File: src/rtl/seg7_scan_driver.sv
// Six-digit multiplexed seven-segment driver: per-frame shadow capture, one digit per slot, blank guard.
// Optional blink support is compiled in with `define SEG7_BLINK_EN.
module seg7_scan_driver #(
  parameter int unsigned CLK_DIV      = 50000,
  parameter int unsigned BLANK_CYCLES = 4,
  parameter int unsigned BLINK_FRAMES = 64
) (
  input  logic       clk,
  input  logic       rst,
  input  logic [3:0] seg_bcd5,
  input  logic [3:0] seg_bcd4,
  input  logic [3:0] seg_bcd3,
  input  logic [3:0] seg_bcd2,
  input  logic [3:0] seg_bcd1,
  input  logic [3:0] seg_bcd0,
`ifdef SEG7_BLINK_EN
  input  logic [5:0] blink,
`endif
  output logic [6:0] seg,
  output logic [5:0] an,
  output logic       frame_tick
);
  localparam int unsigned DW = (CLK_DIV > 2) ? $clog2(CLK_DIV) : 1;

  function automatic logic [6:0] decode(input logic [3:0] c);
    case (c)
      4'd0:    decode = 7'b1000000;
      4'd1:    decode = 7'b1111001;
      4'd2:    decode = 7'b0100100;
      4'd3:    decode = 7'b0110000;
      4'd4:    decode = 7'b0011001;
      4'd5:    decode = 7'b0010010;
      4'd6:    decode = 7'b0000010;
      4'd7:    decode = 7'b1111000;
      4'd8:    decode = 7'b0000000;
      4'd9:    decode = 7'b0010000;
      4'd10:   decode = 7'b0111111;
      default: decode = 7'b1111111;
    endcase
  endfunction

  logic [DW-1:0]     div_q, div_d;
  logic [2:0]        idx_q, idx_d;
  logic [5:0][3:0]   sh_q, sh_d;
  logic              pend_q;
  logic [6:0]        seg_q, seg_d;
  logic [5:0]        an_q, an_d;
  logic              ft_q;
  logic              div_last, load, blank_digit;

  assign div_last = (32'(div_q) == CLK_DIV - 1);
  assign load     = pend_q | (div_last & (idx_q == 3'd5));

`ifdef SEG7_BLINK_EN
  localparam int unsigned FW = $clog2(BLINK_FRAMES) + 1;
  logic [5:0]    bl_sh_q;
  logic [FW-1:0] fcnt_q;
  logic          phase_q;

  // Phase flips on the load that completes each group of BLINK_FRAMES frame ticks.
  always_ff @(posedge clk) begin
    if (rst) begin
      bl_sh_q <= '0;
      fcnt_q  <= '0;
      phase_q <= 1'b0;
    end else if (load) begin
      bl_sh_q <= blink;
      if (32'(fcnt_q) >= BLINK_FRAMES - 1) begin
        fcnt_q  <= '0;
        phase_q <= ~phase_q;
      end else begin
        fcnt_q <= fcnt_q + FW'(1);
      end
    end
  end

  assign blank_digit = phase_q & bl_sh_q[idx_q];
`else
  assign blank_digit = 1'b0;
`endif

  always_comb begin
    div_d = div_last ? '0 : div_q + DW'(1);
    idx_d = idx_q;
    if (div_last) idx_d = (idx_q == 3'd5) ? 3'd0 : idx_q + 3'd1;
    sh_d  = load ? {seg_bcd5, seg_bcd4, seg_bcd3, seg_bcd2, seg_bcd1, seg_bcd0} : sh_q;
    // Outputs are driven from the pre-edge slot and shadow, so a load edge still shows old idx 5.
    an_d  = 6'h3F;
    seg_d = 7'h7F;
    if (32'(div_q) >= BLANK_CYCLES) begin
      an_d  = ~(6'b1 << idx_q);
      seg_d = blank_digit ? 7'h7F : decode(sh_q[idx_q]);
    end
  end

  always_ff @(posedge clk) begin
    if (rst) begin
      div_q  <= '0;
      idx_q  <= '0;
      sh_q   <= {6{4'd11}};
      pend_q <= 1'b1;
      seg_q  <= 7'h7F;
      an_q   <= 6'h3F;
      ft_q   <= 1'b0;
    end else begin
      div_q  <= div_d;
      idx_q  <= idx_d;
      sh_q   <= sh_d;
      pend_q <= 1'b0;
      seg_q  <= seg_d;
      an_q   <= an_d;
      ft_q   <= load;
    end
  end

  assign seg        = seg_q;
  assign an         = an_q;
  assign frame_tick = ft_q;
endmodule

File: config.mk
export PLATFORM = asap7
export DESIGN_NAME = seg7_scan_driver
export DESIGN_NICKNAME = d
export VERILOG_FILES = /design/src/rtl/seg7_scan_driver.sv
export SDC_FILE = /design/constraint.sdc
export NUM_CORES = 1
export LEC_CHECK = 0
export BUFFER_PORTS_ARGS = -buffer_cell BUFx2_ASAP7_75t_R
export CAP_MARGIN = 40
export CORE_UTILIZATION = 45
export CORNER = BC
export DETAILED_ROUTE_END_ITERATION = 16
export GPL_TIMING_DRIVEN = 0
export PLACE_DENSITY = 0.73
export SETUP_SLACK_MARGIN = 50.0
export SYNTH_ARGS = -nofsm -noshare
export SYNTH_HDL_FRONTEND = slang
export SYNTH_SLANG_ARGS = --single-unit
File: constraint.sdc
# times in ps, capacitances in fF
create_clock -name clk -period 460 [get_ports clk]
set_clock_uncertainty 5 [all_clocks]
set_input_delay 92 -clock clk [delete_from_list [all_inputs] [get_ports clk]]
set_output_delay 92 -clock clk [all_outputs]
set_load 2 [all_outputs]
Yosys cells after proc, flatten, opt, wreduce, memory -nomap -nowiden --
Memories as Yosys holds them, arrays and structs flattened. A register that Yosys moved wholly into a read port is not among the register bits. Index checks and enable logic that the tools add are counted.
Word-level totals: bits in registers 51, bits in latches 0, memory bits (writable) 0, bits in read-only memories 112, bits of input ports 26, output and inout port bits 14, logic and storage cells 29, memories kept 1
Operators by class: add/subtract/negate cells 2, multiply operators 0, divide/modulo/power cells 0, $lt $le $gt $ge 2, equality and inequality tests 2, shifts and indexed selects 1, muxes and demuxes 4, bitwise operators 4, reductions and logical operators 2
Memories:
- (no name shown) | words 16, width 7, read ports 1, clocked after memory_dff 1, wr ports 0, RTL line 26 | case (c)
Operator list (count):
- $add 16x1->16 const B | 1
- $eq 16x16->1 const B | 1
- $ge 16x3->1 const B | 1
- $bmux 4 s3 | 1
- $not 6->6 | 1
- $shl 1x3->6 const A | 1
- $lt 3x4->1 const B | 1
- $mux 4 | 1
- $reduce_or 2->1 | 2
- $add 3x1->3 const B | 1
- $eq 3x3->1 const B | 1
- $mux 3 | 1
- $and 1x1->1 | 1
- $mux 1 | 1
- $not 1->1 | 1
- $or 1x1->1 | 1

Depth between registers and ports, before layout --
Gate-level depths: netlist of the first run.
depth in word-level cells 3, mapped depth 9, mapped depth without buffers 6

Least setup slack after synthesis of the first run --
OpenSTA, ideal clock, no wires.
kind flip-flop to flip-flop, start point register div_q[0], end point register div_q[14], library setup time 15.0 ps, data arrival time 215.1 ps, required time 440.0 ps, setup slack 224.9 ps, cell stages (with the launch flop) 8, buffers on the path 1, clock period less this slack 235.1 ps, path through DFFHQNx1 OR4x1 BUFx6f OR4x2 OR2x6 OR3x2 XOR2x2 AND2x2
Between the ends: word-level cells in the longest chain between the ends 2, elaborated cells between the ends (all ways) 3, classes of those cells add/sub: 1; eq/ne: 1; reduce/logical: 1
RTL lines:
- from (decl) | RTL line 42 | logic [DW-1:0] div_q, div_d;
- from (signal assigned) | RTL line 106 | div_q <= div_d;
- branches (longest 2 deep; another with $add 16x1->16)
Several ways; the timed one is not identified. A chain may end at the register's enable or synchronous reset.

Worst setup path in the final report of the first run --
Same ends and word-level chain as after synthesis.

==> metrics.csv, run 1 <==
metric,value,unit
crit_slowest_cell,DFFHQNx1,
nets,372,
cts_buffer_depth,2,
grt.total_usage,6.46,%
synth_compound_area_share,14.2,%
peakVddDrop,0.00204,V
crit_buf_inv,1,
fillCellCount,478,
synthXorXnorAreaFrac,2.48,%
cts.sinks,58,
path_max_fanout,8,
placed_cell_area,43.6,um2
multi_input_area,19.5,um2
hold_class,register to register,
synth_area_per_cell,0.131,um2
syn-num-nets,322,
cts_tree,built,
ys_seq_area_share,43.6,%
io_pins,40,
wl_per_cell,1.48,um
synth_comb_area_leader,simple AND/OR/NAND/NOR gates,
grt_pass1_wl,1.05,mm
vias,2551,
grt_overflow_total,0,
fin_crit_sh,52.7,%
fin_setup_tns,0,ps
drtPass1Iterations,3,
chipWidth,11.3,um
final_layout_size_suffix_gt1_share,41.9,%
netlist_area,38.8,um2
syn_to_final_growth,16.6,%
gp_congestion,0.537,
synth_seq_cells,58,
status,"finished, final reports clean",
pre_cts_ws,217,ps
first_global_vias,2527,
die_area,127,um2
grt_max_degree,11,
max_cap_violations,0,
crit_required,491,ps
start_util,45.8,%
rsz0062_at_grt,false,
post_cts_resize_count,0,
drt_iter0_drc,80,
period_minus_slack,242,ps
synthCells,296,
arrival,274,ps
cts_root_buf,BUFx2,
setup_violations,0,
power.leakage,29.9,nW
num_rows,34,
ys_warn_count,1,
wirelength,619,um
die_h,11.3,um
worst_slew_pin_slew,70.4,ps
power_density,8600,nW/um2
slowest_delay,51,ps
diodes,0,
slew_headroom,78.0,%
setup_slack,218,ps
drv_slew,0,
path_class,register to register,
crit_family,simple AND/OR/NAND/NOR gates,
route.detailed.drc,0,
ctsHoldBuffers,0,
worstPathCellList,OR4x1 -> BUFx6f -> OR4x2 -> OR2x6 -> OR3x2 -> XOR2x2 -> AND2x2,
finalHoldViolations,0,
clk_pin_slew_worst_paths,22,ps
synth_adder_area_share,0,%
insertion_delay,44,ps
startpoint_type,register,
viasPerCell,6.09,
cts_max_level,3,
cts_buffers,9,
core,84.8,um2
yosysUniqueCellTypes,31,
fin_area,45.2,um2
drtAntennaViolNets,0,
port_buffers,39,
seq_area,16.9,um2
place_hpwl,472,um
final_util,53.4,%
endpoint_kind,register,
max_freq,4.13,GHz
whs,42.3,ps
synth-simple-area-share,33.6,%
post_cts.repair.setup_buffers,0,
[power breakdown]
part | total, mW | switching, mW | internal [mW] | leakage, nW
Clock | 0.144 | 0.0676 | 0.0759 | 1.20
Sequential | 0.201 | 0.00541 | 0.196 | 8.48
Combinational | 0.0443 | 0.0193 | 0.0250 | 20.3
[cells by family after synthesis]
family | Yosys count
AOI/OAI and AO/OA | 48
buffers and inverters | 41
DFF | 58
and+or+nand+nor | 143
xor gates and xnor gates | 6
[cell usage in the layout (no fill, tap or decap), drive strengths merged]
cell	netlist	final
AND2	31	31
AND3	14	14
AND4	4	4
AO21	11	11
AO221	6	6
AOI21	1	1
AOI221	1	1
BUF	16	71
DFFHQN	58	58
INV	25	25
NAND2	19	19
NOR2	20	20
OA21	3	3
OA211	12	12
OAI21	14	14
OR2	17	17
OR3	29	29
OR4	8	8
OR5	1	1
XNOR2	2	2
XOR2	4	4
[per-layer routing]
layer  wire [um]  share of wire (%)  track usage (%)
M2           246                 40             13.3
M3           296                 48             12.7
M4            51                8.2             2.81
M5            25                4.0             2.85
M7             0                  0                0
M6             0                  0                0
[path summary, 6_finish.rpt]
kind,startpoint,to,slack (ps),cells after the start
worst max-delay path,div_q[0],div_q[14],218,7
worst min-delay path,div_q[7],div_q[7],42,2
worst max register to register,div_q[0],div_q[14],218,7
worst min register to register,div_q[7],div_q[7],42,2
[state kept, by name, summed over array words and instances, names as in the netlist]
name,count
pend_q,1
frame_tick,1
sh_q,24
idx_q,3
an,6
div_q,16
seg,7
[layout make-up]
| cell class | count | share of cell area (%) |
|---|---|---|
| sequential | 58 | 37.4 |
| multi-input combinational | 197 | 43.1 |
| inverter | 25 | 2.42 |
| timing repair buffer | 39 | 6.28 |
| tap | 68 | 4.38 |
| buffer | 16 | 2.87 |
| clock buffer | 16 | 3.58 |
[worst min-delay path, cell delays in order, from the launching register on]
cell and delay (ps):
DFFHQNx1 42, NAND2x1 7, AND3x1 12
[stage by stage]
stage / cells / power, mW
final: 419 / 0.389
after global routing: 419 / 0.400
after CTS: 419 / 0.391
after detailed placement: 403 / 0.253
after global placement: 403 / 0.253
after floorplan: 296 / 0.244
[cell usage after synthesis, drive strengths merged]
library cell	count	share of area, %
AND3	14	3.2
AND4	4	1.1
OA211	12	3.6
AO221	6	2.3
NOR2	20	4.5
DFFHQN	58	44
NAND2	19	4.4
OA21	3	0.79
AOI221	1	0.53
OR5	1	0.30
AND2	31	7.0
OR3	29	6.8
AO21	11	2.5
BUF	16	3.3
OR4	8	2.1
AOI21	1	0.30
XOR2	4	1.7
OR2	17	4.1
OAI21	14	4.2
INV	25	2.8
XNOR2	2	0.83
Power figures use the tool's default switching activity.
==> run 2, diff against run 1 <==
clock period = 250 ps   (was 460 ps; I/O delays follow)
==> metrics.csv, run 2 (same netlist as run 1, synthesis figures left out) <==
metric,value,unit,change
grt_overflow_total,0,,unchanged
grtUsagem3,13.0,%,was 12.7%
swShare,24.0,%,was 23.7%
cts.sinks,58,,unchanged
nets,412,,was 372
min_path_cells,1,,was 2
port_buffers,39,,unchanged
hold_class,primary input to register,,was register to register
peakVddDrop,0.00406,V,was 0.00204 V
clk_pin_slew_worst_paths,21,ps,was 22 ps
gr-max-usage-layer,M2,,unchanged
wl_per_cell,1.57,um,was 1.48 um
vias,2811,,"was 2,551"
grt_max_degree,11,,unchanged
worst-path-stages,7,,unchanged
cts_max_level,3,,unchanged
crit_slowest_cell,DFFHQNx1,,unchanged
grt.total_usage,7.07,%,was 6.46%
m2_usage,15.9,%,was 13.3%
combPwrFrac,14.1,%,was 11.4%
m4WireLength,69,um,was 51 um
worst_slew_pin_slew,50.7,ps,was 70.4 ps
power.leakage,39.5,nW,was 29.9 nW
ctsHoldBuffers,0,,unchanged
gp_congestion,0.536,,was 0.537
die_area,127,um2,unchanged
drtAntennaViolNets,0,,unchanged
slowest_delay,41,ps,was 51 ps
period_minus_slack,218,ps,was 242 ps
drv_slew,0,,unchanged
cts_buffers,9,,unchanged
largest_reg_flops,24,,unchanged
slew_headroom,84.2,%,was 78.0%
drtPass1Iterations,3,,unchanged
wirelength,722,um,was 619 um
cts_root_buf,BUFx2,,unchanged
place_hpwl,472,um,about the same
diodes,0,,unchanged
cts_tree,built,,unchanged
fillCellCount,413,,was 478
viasPerCell,6.12,,was 6.09
crit_buf_inv,1,,unchanged
insertion_delay,45,ps,was 44 ps
m2Wirelength,289,um,was 246 um
final_cell_mix,"BUFx2, DFFHQNx1, BUFx3, OR3x1, INVx1",,"was BUFx2, DFFHQNx1, AND2x2, OR3x1, INVx1"
first_global_vias,2619,,"was 2,527"
core,84.8,um2,unchanged
io_pins,40,,unchanged
rsz0062_at_grt,true,,was false
cts_buffer_depth,2,,unchanged
setup_violations,0,,unchanged
finalHoldViolations,0,,unchanged
status,"finished, final reports clean",,unchanged
final_common_cell,BUFx2,,unchanged
m4_usage,2.81,%,unchanged
pre_cts_ws,9.69,ps,was 217 ps
fin_crit_sh,87.3,%,was 52.7%
arrival,251,ps,was 274 ps
final_layout_size_suffix_gt1_share,50.6,%,was 41.9%
pwr-share-clk,35.9,%,was 36.9%
setup_slack,31.9,ps,was 218 ps
startpoint_type,register,,unchanged
num_rows,34,,unchanged
path_class,register to register,,unchanged
endpoint_kind,register,,unchanged
die_h,11.3,um,unchanged
chipWidth,11.3,um,unchanged
start_util,45.8,%,unchanged
fin_setup_tns,0,ps,unchanged
reg2reg_depth,7,,unchanged
top_register,sh_q,,unchanged
max_cap_violations,0,,unchanged
crit_required,283,ps,was 491 ps
wl_m3,340,um,was 296 um
grt_pass1_wl,1.13,mm,was 1.05 mm
route.detailed.drc,0,,unchanged
netSwitchingPower,0.177,mW,was 0.0924 mW
p_int,0.561,mW,was 0.297 mW
max_freq,4.58,GHz,was 4.13 GHz
worstPathCellList,OR4x1 -> BUFx6f -> OR4x2 -> OR2x6 -> OR3x2 -> XOR2x2 -> AND2x2,,unchanged
seq_power_share,50.0,%,was 51.7%
power_density,14400,nW/um2,was 8600 nW/um2
drt_iter0_drc,48,,was 80
syn_to_final_growth,31.9,%,was 16.6%
crit_family,simple AND/OR/NAND/NOR gates,,unchanged
path_max_fanout,4,,was 8
==> run 2: layer usage <==
layer / share of wire (%) / up-vias
M1: - / 1174
M2: 40 / 1472
M3: 47 / 138
M4: 9.6 / 27
M5: 3.0 / 0
M6: 0 / 0
M7: 0 / -
==> run 2: cell type report <==
class | count | area [um2] | share of cell area, %
tap | 68 | 1.98 | 3.87
inverter | 25 | 1.14 | 2.22
multi-input combinational | 197 | 20.7 | 40.5
buffer | 16 | 2.04 | 3.99
timing repair buffer | 79 | 6.72 | 13.1
sequential | 58 | 17.0 | 33.2
clock buffer | 16 | 1.62 | 3.16
==> run 2: power by group through the flow <==
stage               Sequential (mW)  Combinational, mW  Clock [mW]
finish                        0.369              0.104       0.265
floorplan                     0.383             0.0686           0
detailed placement            0.384             0.0839           0
global placement              0.384             0.0834           0
global route                  0.370              0.108       0.277
CTS                           0.369             0.0944       0.267
==> run 2: per-stage QoR <==
stage	area [um2]	power (mW)	util [%]	std cells	hold slack (ps)
2_1_floorplan	39.4	0.452	-	296	35.8
3_3_place_gp	44.2	0.467	52.2	403	41.9
3_5_place_dp	44.2	0.468	52.2	403	41.8
4_1_cts	48.7	0.731	57.4	445	2.52
5_1_grt	51.2	0.755	60.4	459	-0.196
6_report	51.2	0.739	60.4	459	3.21
==> run 2: what timing repair did <==
item | in CTS | in global routing
setup endpoints to repair | 38 | 39
resized for setup | 19 | 23
pin swaps | 12 | 36
gates cloned | 3 | 4
setup buffers | 23 | 10
==> run 2: path summary, 6_finish.rpt <==
check,from,end,slack (ps)
max,div_q[3],div_q[14],32
min reg2reg,div_q[7],div_q[7],42
min,rst,pend_q,3
max reg2reg,div_q[3],div_q[14],32
